[config.mk]
export PLATFORM = asap7
export DESIGN_NAME = lcd_nibble_writer
export DESIGN_NICKNAME = d
export VERILOG_FILES = /design/src/rtl/lcd_pkg.sv /design/src/rtl/lcd_delay_counter.sv /design/src/rtl/lcd_nibble_writer.sv
export SDC_FILE = /design/constraint.sdc
export NUM_CORES = 1
export LEC_CHECK = 0
export BUFFER_PORTS_ARGS = -buffer_cell BUFx2_ASAP7_75t_R
export CAP_MARGIN = 20
export CORE_MARGIN = 1
export CORE_UTILIZATION = 60
export CORNER = TC
export CTS_CLUSTER_SIZE = 40
export DETAILED_ROUTE_END_ITERATION = 8
export GPL_TIMING_DRIVEN = 0
export PLACE_DENSITY_LB_ADDON = 0.08
export SYNTH_ARGS = -nofsm -noshare
export SYNTH_HDL_FRONTEND = slang
export SYNTH_HIERARCHICAL = 1
export SYNTH_MINIMUM_KEEP_SIZE = 0
export SYNTH_SLANG_ARGS = --single-unit
[constraint.sdc]
# times in ps, capacitances in fF
create_clock -name CLK -period 620 [get_ports CLK]
set_input_delay 155 -clock CLK [delete_from_list [all_inputs] [get_ports CLK]]
set_output_delay 155 -clock CLK [all_outputs]
set_load 0.5 [all_outputs]
[src/rtl/lcd_pkg.sv]
// rtl/lcd_pkg.sv - shared types and constants for the HD44780 nibble writer (LCD_BUSY_POLL_EN adds read states)
package lcd_pkg;

  // Clock the delay constants are derived from
  localparam int LCD_FREQ = 50_000_000;

  // Bit of the 5-bit nibble command that carries RS
  localparam int RS_BIT = 4;

  // Width of the shared phase/delay counter
  localparam int CNT_W = 21;

  // Common execution delays in clock cycles
  localparam int T1US  = LCD_FREQ / 1_000_000;
  localparam int T10US = 10 * T1US;
  localparam int T53US = 53 * T1US;

  // Default bus-cycle timing in clock cycles at LCD_FREQ
  localparam int DEF_SETUP_CYC  = 2;
  localparam int DEF_E_HIGH_CYC = 12;
  localparam int DEF_HOLD_CYC   = 2;

`ifdef LCD_BUSY_POLL_EN
  typedef enum logic [3:0] {
    IDLE, W_SETUP, W_EHIGH, W_HOLD, WAIT, DONE,
    R_SETUP, R_EHIGH, R_HOLD, R_GAP
  } lcd_state_t;
`else
  typedef enum logic [3:0] {
    IDLE, W_SETUP, W_EHIGH, W_HOLD, WAIT, DONE
  } lcd_state_t;
`endif

endpackage

[src/rtl/lcd_delay_counter.sv]
// rtl/lcd_delay_counter.sv - loadable 21-bit down-counter with zero flag shared by all bus phases
module lcd_delay_counter
  import lcd_pkg::*;
(
  input  logic             CLK,
  input  logic             RESET,
  input  logic             load,
  input  logic [CNT_W-1:0] load_value,
  output logic             zero
);

  logic [CNT_W-1:0] count;

  // Load wins over counting; the counter parks at zero until reloaded
  always_ff @(posedge CLK) begin
    if (RESET) begin
      count <= '0;
    end else if (load) begin
      count <= load_value;
    end else if (count != '0) begin
      count <= count - 1'b1;
    end
  end

  assign zero = (count == '0);

endmodule

[src/rtl/lcd_nibble_writer.sv]
// rtl/lcd_nibble_writer.sv - HD44780 4-bit bus cycle generator with execution delay (LCD_BUSY_POLL_EN enables BF polling)
module lcd_nibble_writer
  import lcd_pkg::*;
#(
  parameter int FREQ       = 50_000_000,
  parameter int SETUP_CYC  = DEF_SETUP_CYC,
  parameter int E_HIGH_CYC = DEF_E_HIGH_CYC,
  parameter int HOLD_CYC   = DEF_HOLD_CYC,
  parameter int POLL_LIMIT = 1023
) (
  input  logic             CLK,
  input  logic             RESET,
  input  logic             sendCommand,
  input  logic [4:0]       command,
  input  logic [CNT_W-1:0] commandDelay,
  input  logic             checkBusy,
  output logic             commandDone,
  output logic             commandTimeout,
  output logic             busy,
  inout  wire  [4:0]       LCD_D,
  output logic             LCD_E,
  output logic             LCD_RW
);

  // Counter reload values; each phase lasts N cycles so N-1 is loaded
  localparam logic [CNT_W-1:0] SETUP_LD = CNT_W'(SETUP_CYC - 1);
  localparam logic [CNT_W-1:0] EHIGH_LD = CNT_W'(E_HIGH_CYC - 1);
  localparam logic [CNT_W-1:0] HOLD_LD  = CNT_W'(HOLD_CYC - 1);

  lcd_state_t       state_q, state_d;
  logic [4:0]       cmd_q;
  logic [CNT_W-1:0] delay_q;
  logic             cnt_load;
  logic [CNT_W-1:0] cnt_value;
  logic             cnt_zero;
  logic             accept;

  // Frequency is informational only; cycle counts are passed in directly
  logic [31:0] unused_freq;
  assign unused_freq = FREQ;

  lcd_delay_counter u_delay_counter (
    .CLK        (CLK),
    .RESET      (RESET),
    .load       (cnt_load),
    .load_value (cnt_value),
    .zero       (cnt_zero)
  );

`ifdef LCD_BUSY_POLL_EN
  localparam int PCW = $clog2(POLL_LIMIT + 1);
  localparam logic [PCW-1:0] POLL_LAST = PCW'(POLL_LIMIT - 1);

  logic           check_q;
  logic           nib_q;
  logic           bf_q;
  logic [PCW-1:0] poll_cnt_q;
  logic           timeout_q;
  logic           timeout_set;
  logic           pair_retry;
  logic           rw_d1_q;
  logic           drive_en;
`else
  logic [31:0] unused_poll_limit;
  logic        unused_check_busy;
  assign unused_poll_limit = POLL_LIMIT;
  assign unused_check_busy = checkBusy;
`endif

  // State register
  always_ff @(posedge CLK) begin
    if (RESET) begin
      state_q <= IDLE;
    end else begin
      state_q <= state_d;
    end
  end

  // Next-state logic and counter reload for each phase entry
  always_comb begin
    state_d   = state_q;
    cnt_load  = 1'b0;
    cnt_value = '0;
    accept    = 1'b0;
`ifdef LCD_BUSY_POLL_EN
    timeout_set = 1'b0;
    pair_retry  = 1'b0;
`endif
    case (state_q)
      IDLE: begin
        if (sendCommand) begin
          accept    = 1'b1;
          state_d   = W_SETUP;
          cnt_load  = 1'b1;
          cnt_value = SETUP_LD;
        end
      end
      W_SETUP: begin
        if (cnt_zero) begin
          state_d   = W_EHIGH;
          cnt_load  = 1'b1;
          cnt_value = EHIGH_LD;
        end
      end
      W_EHIGH: begin
        if (cnt_zero) begin
          state_d   = W_HOLD;
          cnt_load  = 1'b1;
          cnt_value = HOLD_LD;
        end
      end
      W_HOLD: begin
        if (cnt_zero) begin
`ifdef LCD_BUSY_POLL_EN
          if (check_q) begin
            state_d   = R_SETUP;
            cnt_load  = 1'b1;
            cnt_value = SETUP_LD;
          end else
`endif
          if (delay_q == '0) begin
            state_d = DONE;
          end else begin
            state_d   = WAIT;
            cnt_load  = 1'b1;
            cnt_value = delay_q - 1'b1;
          end
        end
      end
      WAIT: begin
        if (cnt_zero) begin
          state_d = DONE;
        end
      end
      DONE: begin
        state_d = IDLE;
      end
`ifdef LCD_BUSY_POLL_EN
      R_SETUP: begin
        if (cnt_zero) begin
          state_d   = R_EHIGH;
          cnt_load  = 1'b1;
          cnt_value = EHIGH_LD;
        end
      end
      R_EHIGH: begin
        if (cnt_zero) begin
          state_d   = R_HOLD;
          cnt_load  = 1'b1;
          cnt_value = HOLD_LD;
        end
      end
      R_HOLD: begin
        if (cnt_zero) begin
          if (!nib_q) begin
            state_d   = R_SETUP;
            cnt_load  = 1'b1;
            cnt_value = SETUP_LD;
          end else if (!bf_q) begin
            state_d = DONE;
          end else if (poll_cnt_q == POLL_LAST) begin
            state_d     = DONE;
            timeout_set = 1'b1;
          end else begin
            state_d    = R_GAP;
            pair_retry = 1'b1;
            cnt_load   = 1'b1;
            cnt_value  = '0;
          end
        end
      end
      R_GAP: begin
        if (cnt_zero) begin
          state_d   = R_SETUP;
          cnt_load  = 1'b1;
          cnt_value = SETUP_LD;
        end
      end
`endif
      default: state_d = IDLE;
    endcase
  end

  // Command and delay are captured once per transfer; the bus keeps the last command
  always_ff @(posedge CLK) begin
    if (RESET) begin
      cmd_q   <= '0;
      delay_q <= '0;
    end else if (accept) begin
      cmd_q   <= command;
      delay_q <= commandDelay;
    end
  end

  assign commandDone = (state_q == DONE);
  assign busy        = (state_q != IDLE) && (state_q != DONE);

`ifdef LCD_BUSY_POLL_EN
  // Busy-flag poll bookkeeping: nibble index, sampled BF, pair count, timeout
  always_ff @(posedge CLK) begin
    if (RESET) begin
      check_q    <= 1'b0;
      nib_q      <= 1'b0;
      bf_q       <= 1'b0;
      poll_cnt_q <= '0;
      timeout_q  <= 1'b0;
    end else begin
      if (accept) begin
        check_q    <= checkBusy;
        nib_q      <= 1'b0;
        poll_cnt_q <= '0;
        timeout_q  <= 1'b0;
      end
      if (state_q == R_EHIGH && cnt_zero && !nib_q) begin
        bf_q <= LCD_D[3];
      end
      if (state_q == R_HOLD && cnt_zero) begin
        nib_q <= ~nib_q;
      end
      if (pair_retry) begin
        poll_cnt_q <= poll_cnt_q + 1'b1;
      end
      if (timeout_set) begin
        timeout_q <= 1'b1;
      end
    end
  end

  // Delayed RW so the data pins re-drive one cycle after the read ends
  always_ff @(posedge CLK) begin
    if (RESET) begin
      rw_d1_q <= 1'b0;
    end else begin
      rw_d1_q <= LCD_RW;
    end
  end

  assign LCD_E  = (state_q == W_EHIGH) || (state_q == R_EHIGH);
  assign LCD_RW = (state_q == R_SETUP) || (state_q == R_EHIGH) ||
                  (state_q == R_HOLD)  || (state_q == R_GAP);
  assign drive_en       = !LCD_RW && !rw_d1_q;
  assign commandTimeout = commandDone && timeout_q;
  assign LCD_D[RS_BIT]  = LCD_RW ? 1'b0 : cmd_q[RS_BIT];
  assign LCD_D[3:0]     = drive_en ? cmd_q[3:0] : 4'bzzzz;
`else
  assign LCD_E          = (state_q == W_EHIGH);
  assign LCD_RW         = 1'b0;
  assign commandTimeout = 1'b0;
  assign LCD_D          = cmd_q;
`endif

endmodule
Word-level counts from Yosys, hierarchy flattened
Index checks and enable logic that the tools add are counted.
{"block": "totals", "out_inout_bits": 10, "word_cells": 47, "register_bits": 51}
{"block": "op_classes", "n_reduce_logical": 9, "n_addsub": 2, "muxes": 21, "eq_ne": 11}
{"op": "2-to-1 mux 21 bit", "n": 4}
{"op": "case mux 21 bit (4 select lines)", "n": 1}
{"op": "zero test 21 bit", "n": 2}
{"op": "subtractor 21 x 1 -> 21 bit, second input constant", "n": 2}
{"op": "2-to-1 mux 4 bit", "n": 6}
{"op": "nonzero test 21 bit", "n": 1}
{"op": "case mux 4 bit (5 select lines)", "n": 1}
{"op": "equality test 4 x 2 -> 1 bit, second input constant", "n": 2}
{"op": "equality test 4 x 3 -> 1 bit, second input constant", "n": 2}
{"op": "2-to-1 mux 1 bit", "n": 8}
{"op": "inequality test 2 bit, second input constant", "n": 4}
{"op": "AND reduction 5 bit", "n": 1}
{"op": "equality test 4 x 1 -> 1 bit, second input constant", "n": 1}
{"op": "zero test 4 bit", "n": 1}
{"op": "inequality test 4 x 3 -> 1 bit, second input constant", "n": 1}
{"op": "nonzero test 4 bit", "n": 1}
{"op": "case mux 1 bit (3 select lines)", "n": 1}
{"op": "inequality test 2 x 1 -> 1 bit, second input constant", "n": 1}
{"op": "nonzero test 2 bit", "n": 1}
{"op": "OR reduction 2 bit", "n": 1}
{"op": "logical AND 1 bit", "n": 1}

Longest topological paths before layout
{"block": "depth", "depth_word": 5, "depth_mapped": 11, "depth_no_buf": 9}

Hierarchy
The synthesis kept the hierarchy.
{"mod": "lcd_nibble_writer", "cells_each": 213, "n_inst": 1, "area_each_um2": 27.177}
{"mod": "lcd_delay_counter", "cells_each": 125, "n_inst": 1, "area_each_um2": 18.181}

Least setup slack after synthesis
OpenSTA, ideal clock, no wires.
{"block": "synth_timing", "path_type": "reg2reg", "startpoint": "reg u_delay_counter.count[13]", "endpoint": "reg u_delay_counter.count[16]", "path_stages_with_launch": 11, "path_buffers": 3, "setup_ps": 20.4, "arrival_time_ps": 397.4, "path_slack_ps": 202.2, "synth_period_minus_slack_ps": 417.8, "cell_sequence": "DFFHQNx1 -> AND4x1 -> AND5x2 -> BUFx12f -> INVx1 -> OR4x1 -> AOI21x1 -> OR2x2 -> BUFx2 -> BUFx2 -> AO32x1"}
{"block": "synth_via", "elab_chain_len": 4, "elab_cells_between_ends": 11, "classes_between": "add/sub (1); mux (7); reduce/logical (3)"}
{"element": "from (decl)", "line_no": "lcd_delay_counter.sv:12", "text": "logic [CNT_W-1:0] count;"}
{"element": "from (signal assigned)", "line_no": "lcd_delay_counter.sv:19", "text": "count <= load_value;"}
{"element": "from (signal assigned)", "line_no": "lcd_delay_counter.sv:21", "text": "count <= count - 1'b1;"}
{"element": "zero test 21 bit (*)", "line_no": "lcd_delay_counter.sv:25", "text": "assign zero = (count == '0);"}
{"element": "net cnt_zero", "line_no": "lcd_nibble_writer.sv:35", "text": "logic cnt_zero;"}
{"element": "2-to-1 mux 1 bit (on tied branches)", "line_no": "lcd_nibble_writer.sv:99, lcd_nibble_writer.sv:106, lcd_nibble_writer.sv:113"}
{"element": "case mux 1 bit (3 select lines) (*)", "line_no": "lcd_nibble_writer.sv:89", "text": "case (state_q)"}
{"element": "net cnt_load", "line_no": "lcd_nibble_writer.sv:33", "text": "logic cnt_load;"}
{"element": "2-to-1 mux 21 bit or nonzero test 2 bit (tied branches)"}
The timed path passes the listed nets; every way through them passes the cells marked *. The select of a mux whose other input is x is not followed.
A chain may end at the register's enable or synchronous reset.

Final worst setup path
{"block": "layout_timing", "startpoint": "reg u_delay_counter.count[13]", "endpoint": "reg u_delay_counter.count[2]"}
The elaborated chain is that of the path after synthesis.

==> summary.md <==
| Metric | Value |
|---|---|
| Number of global-route vias before repair | 2971 |
| Fin Hold WS | 65.1 ps |
| Number of remaining DRC errors | 0 |
| Worst min path class | reg -> reg |
| Detail Placement HPWL | 613 um |
| Outcome | finished clean |
| Worst vdd ir | 0.00363 V |
| Share of cells above drive strength 1 | 0.454 |
| I/O Buffers | 30 |
| Cell Area, Synth | 45.4 um^2 |
| Distinct cells, synth | 36 |
| Diode count | 0 |
| Min Clock Period, post-route | 454 ps |
| CTS sink count | 50 |
| Pwr per Cell Area | 11100 nW/um^2 |
| Max-slew headroom | 0.805 |
| CTS root buf | BUFx2 |
| First-pass GRT wire length | 1320 um |
| Worst-path maximum fanout | 12 |
| Die width | 10.7 um |
| CTS clock-pin slew for the worst setup and hold paths | 44 ps |
| Drt first pass iters | 4 |
| Num ports | 40 |
| Die Ht | 10.7 um |
| WP data required | 662 ps |
| Unrepaired setup endpoints after global routing | no |
| Syn-to-layout area delta | 10.8% |
| Gpl congestion | 0.519 |
| Area after DPL | 49.4 um^2 |
| Rows | 31 |
| Post-synthesis register bit count | 50 |
| Routed wire length | 778 um |
| Number of post-CTS setup repair buffers | 0 |
| F_max | 2.20 GHz |
| Fin. Hold Viols | 0 |
| DR WL/cell | 1.77 um |
| Largest net degree at the start of global routing | 16 |
| Via count | 3098 |
| WP data arrival | 496 ps |
| R2R depth | 11 |
| Die ar. | 114 um^2 |
| Pwr Total | 0.559 mW |
| Warnings from Yosys | 33 |
| Routed Antenna Nets | 0 |
| Avg Synthesized Cell Area | 0.134 um^2 |
| Clock Latency Late Sink | 58 ps |
| # resized after CTS | 0 |
| Slew at the pin with the worst max-slew slack | 62.4 ps |
| CTS tree | built |
| Final instance area | 50.2 um^2 |
| CP Launch Type | flop |
| Total congestion overflow | 0 |
| WS Path Type | reg -> reg |
| Drt via density | 7.06 |
| Max Cap Violations | 0 |
| Setup violators final | 0 |
| CTS buffer count | 5 |
| Post-synthesis sequential area ratio | 0.321 |
| Final Slew Violations | 0 |
| LEAKAGE | 43.6 nW |
| Initial Utilization | 0.627 |
| Drt first-iter violations | 54 |
| All-Layer GR Usage | 0.0879 |
| Endpoint type of the worst setup path | flop |
| Fin crit share | 0.732 |
| Core Area | 72.3 um^2 |
| Cts hold-fix bufs | 0 |
| Buffer depth of the longest clock path | 2 |
| Worst hold stages | 2 |
| Total Neg Setup Slack | 0 ps |
| Syn Inst Count | 338 |
| H-Tree Depth | 2 |
| Net count, final | 406 |
| Clock Skew | 6.91 ps |
sequential cells by signal, summed over array words and instances, names as in the netlist:
register	count
delay_q	21
u_delay_counter/count	21
LCD_D	5
state_q	3
path summary, 6_finish.rpt:
path,start,end,slack [ps]
max reg2reg,u_delay_counter/count[13],u_delay_counter/count[2],166
min,u_delay_counter/count[20],u_delay_counter/count[20],65
min reg2reg,u_delay_counter/count[20],u_delay_counter/count[20],65
max,u_delay_counter/count[13],u_delay_counter/count[2],166
synthesized netlist by cell type, drive strengths merged:
| master | n | area share |
|---|---|---|
| OR3 | 6 | 0.012 |
| OR4 | 2 | 0.0045 |
| AOI21 | 19 | 0.049 |
| NAND2 | 30 | 0.058 |
| OAI22 | 2 | 0.0064 |
| AND3 | 30 | 0.058 |
| AO22 | 7 | 0.020 |
| OA21 | 12 | 0.027 |
| XNOR2 | 21 | 0.075 |
| AO21 | 11 | 0.021 |
| TIELO | 1 | 0.00096 |
| DFFHQN | 50 | 0.32 |
| INV | 15 | 0.014 |
| NOR2 | 4 | 0.0090 |
| AND2 | 24 | 0.053 |
| NAND3 | 2 | 0.0071 |
| AO221 | 1 | 0.0032 |
| BUF | 28 | 0.061 |
| AND5 | 9 | 0.039 |
| AND4 | 16 | 0.037 |
| OR2 | 7 | 0.014 |
| XOR2 | 4 | 0.014 |
| OA211 | 28 | 0.072 |
| NOR3 | 1 | 0.0035 |
| AO32 | 8 | 0.021 |
cell type report:
class,instances,area [um^2]
Tap cell,62,1.81
Fill cell,419,22.1
Inverter,15,0.656
Multi-Input combinational cell,244,27.3
Clock inverter,1,0.0729
Buffer,28,2.77
Tie cell,2,0.0875
Sequential cell,50,14.6
Timing Repair Buffer,30,2.19
Clock buffer,7,0.773
metrics by stage:
stage / cells / utilization / worst slack, ps
after CTS: 439 / 0.695 / 167
after global routing: 439 / 0.695 / 147
final: 439 / 0.695 / 166
after detailed placement: 431 / 0.683 / 172
after floorplan: 339 / - / 202
after global placement: 431 / 0.683 / 175
cell usage in the layout, fill, tap and decap left out, drive strengths merged:
master	count
AND2	24
AND3	30
AND4	16
AND5	9
AO21	11
AO22	7
AO221	1
AO32	8
AOI21	19
BUF	65
DFFHQN	50
INV	16
NAND2	30
NAND3	2
NOR2	4
NOR3	1
OA21	12
OA211	28
OAI22	2
OR2	7
OR3	6
OR4	2
TIELO	2
XNOR2	21
XOR2	4
cells by family after synthesis:
kind of cell           Yosys count  synth area share
other                            1          0.000964
buffers and inverters           43            0.0755
AND/OR/NAND/NOR                131             0.293
XOR/XNOR                        25            0.0887
flip-flops                      50             0.321
AO/OA/AOI/OAI                   88             0.220
layer usage:
layer  track usage  vias up  routed length (um)
M2           0.197     1660                 304
M5          0.0206        0                  20
M3           0.178      135                 387
M1               -     1286                   -
M6               0        0                   0
M4          0.0310       17                  65
M7               0        -                   0
where the power goes:
part | total (mW) | internal (mW) | leakage (nW) | switching [mW]
clock network | 0.0525 | 0.0224 | 1.03 | 0.0301
logic | 0.333 | 0.184 | 31.4 | 0.149
registers | 0.173 | 0.143 | 11.2 | 0.0299
total | 0.559 | 0.350 | 43.6 | 0.209
critical path, stage by stage (launching register included):
cell	delay (ps)
DFFHQNx1	79
AND4x1	46
AND5x2	47
BUFx12f	22
INVx1	22
OR4x1	45
AOI21x1	34
OR2x2	37
BUFx2	30
BUFx2	41
NAND2x1	18
AOI21x1	12
Note: power is estimated with default switching activity, not from simulation.
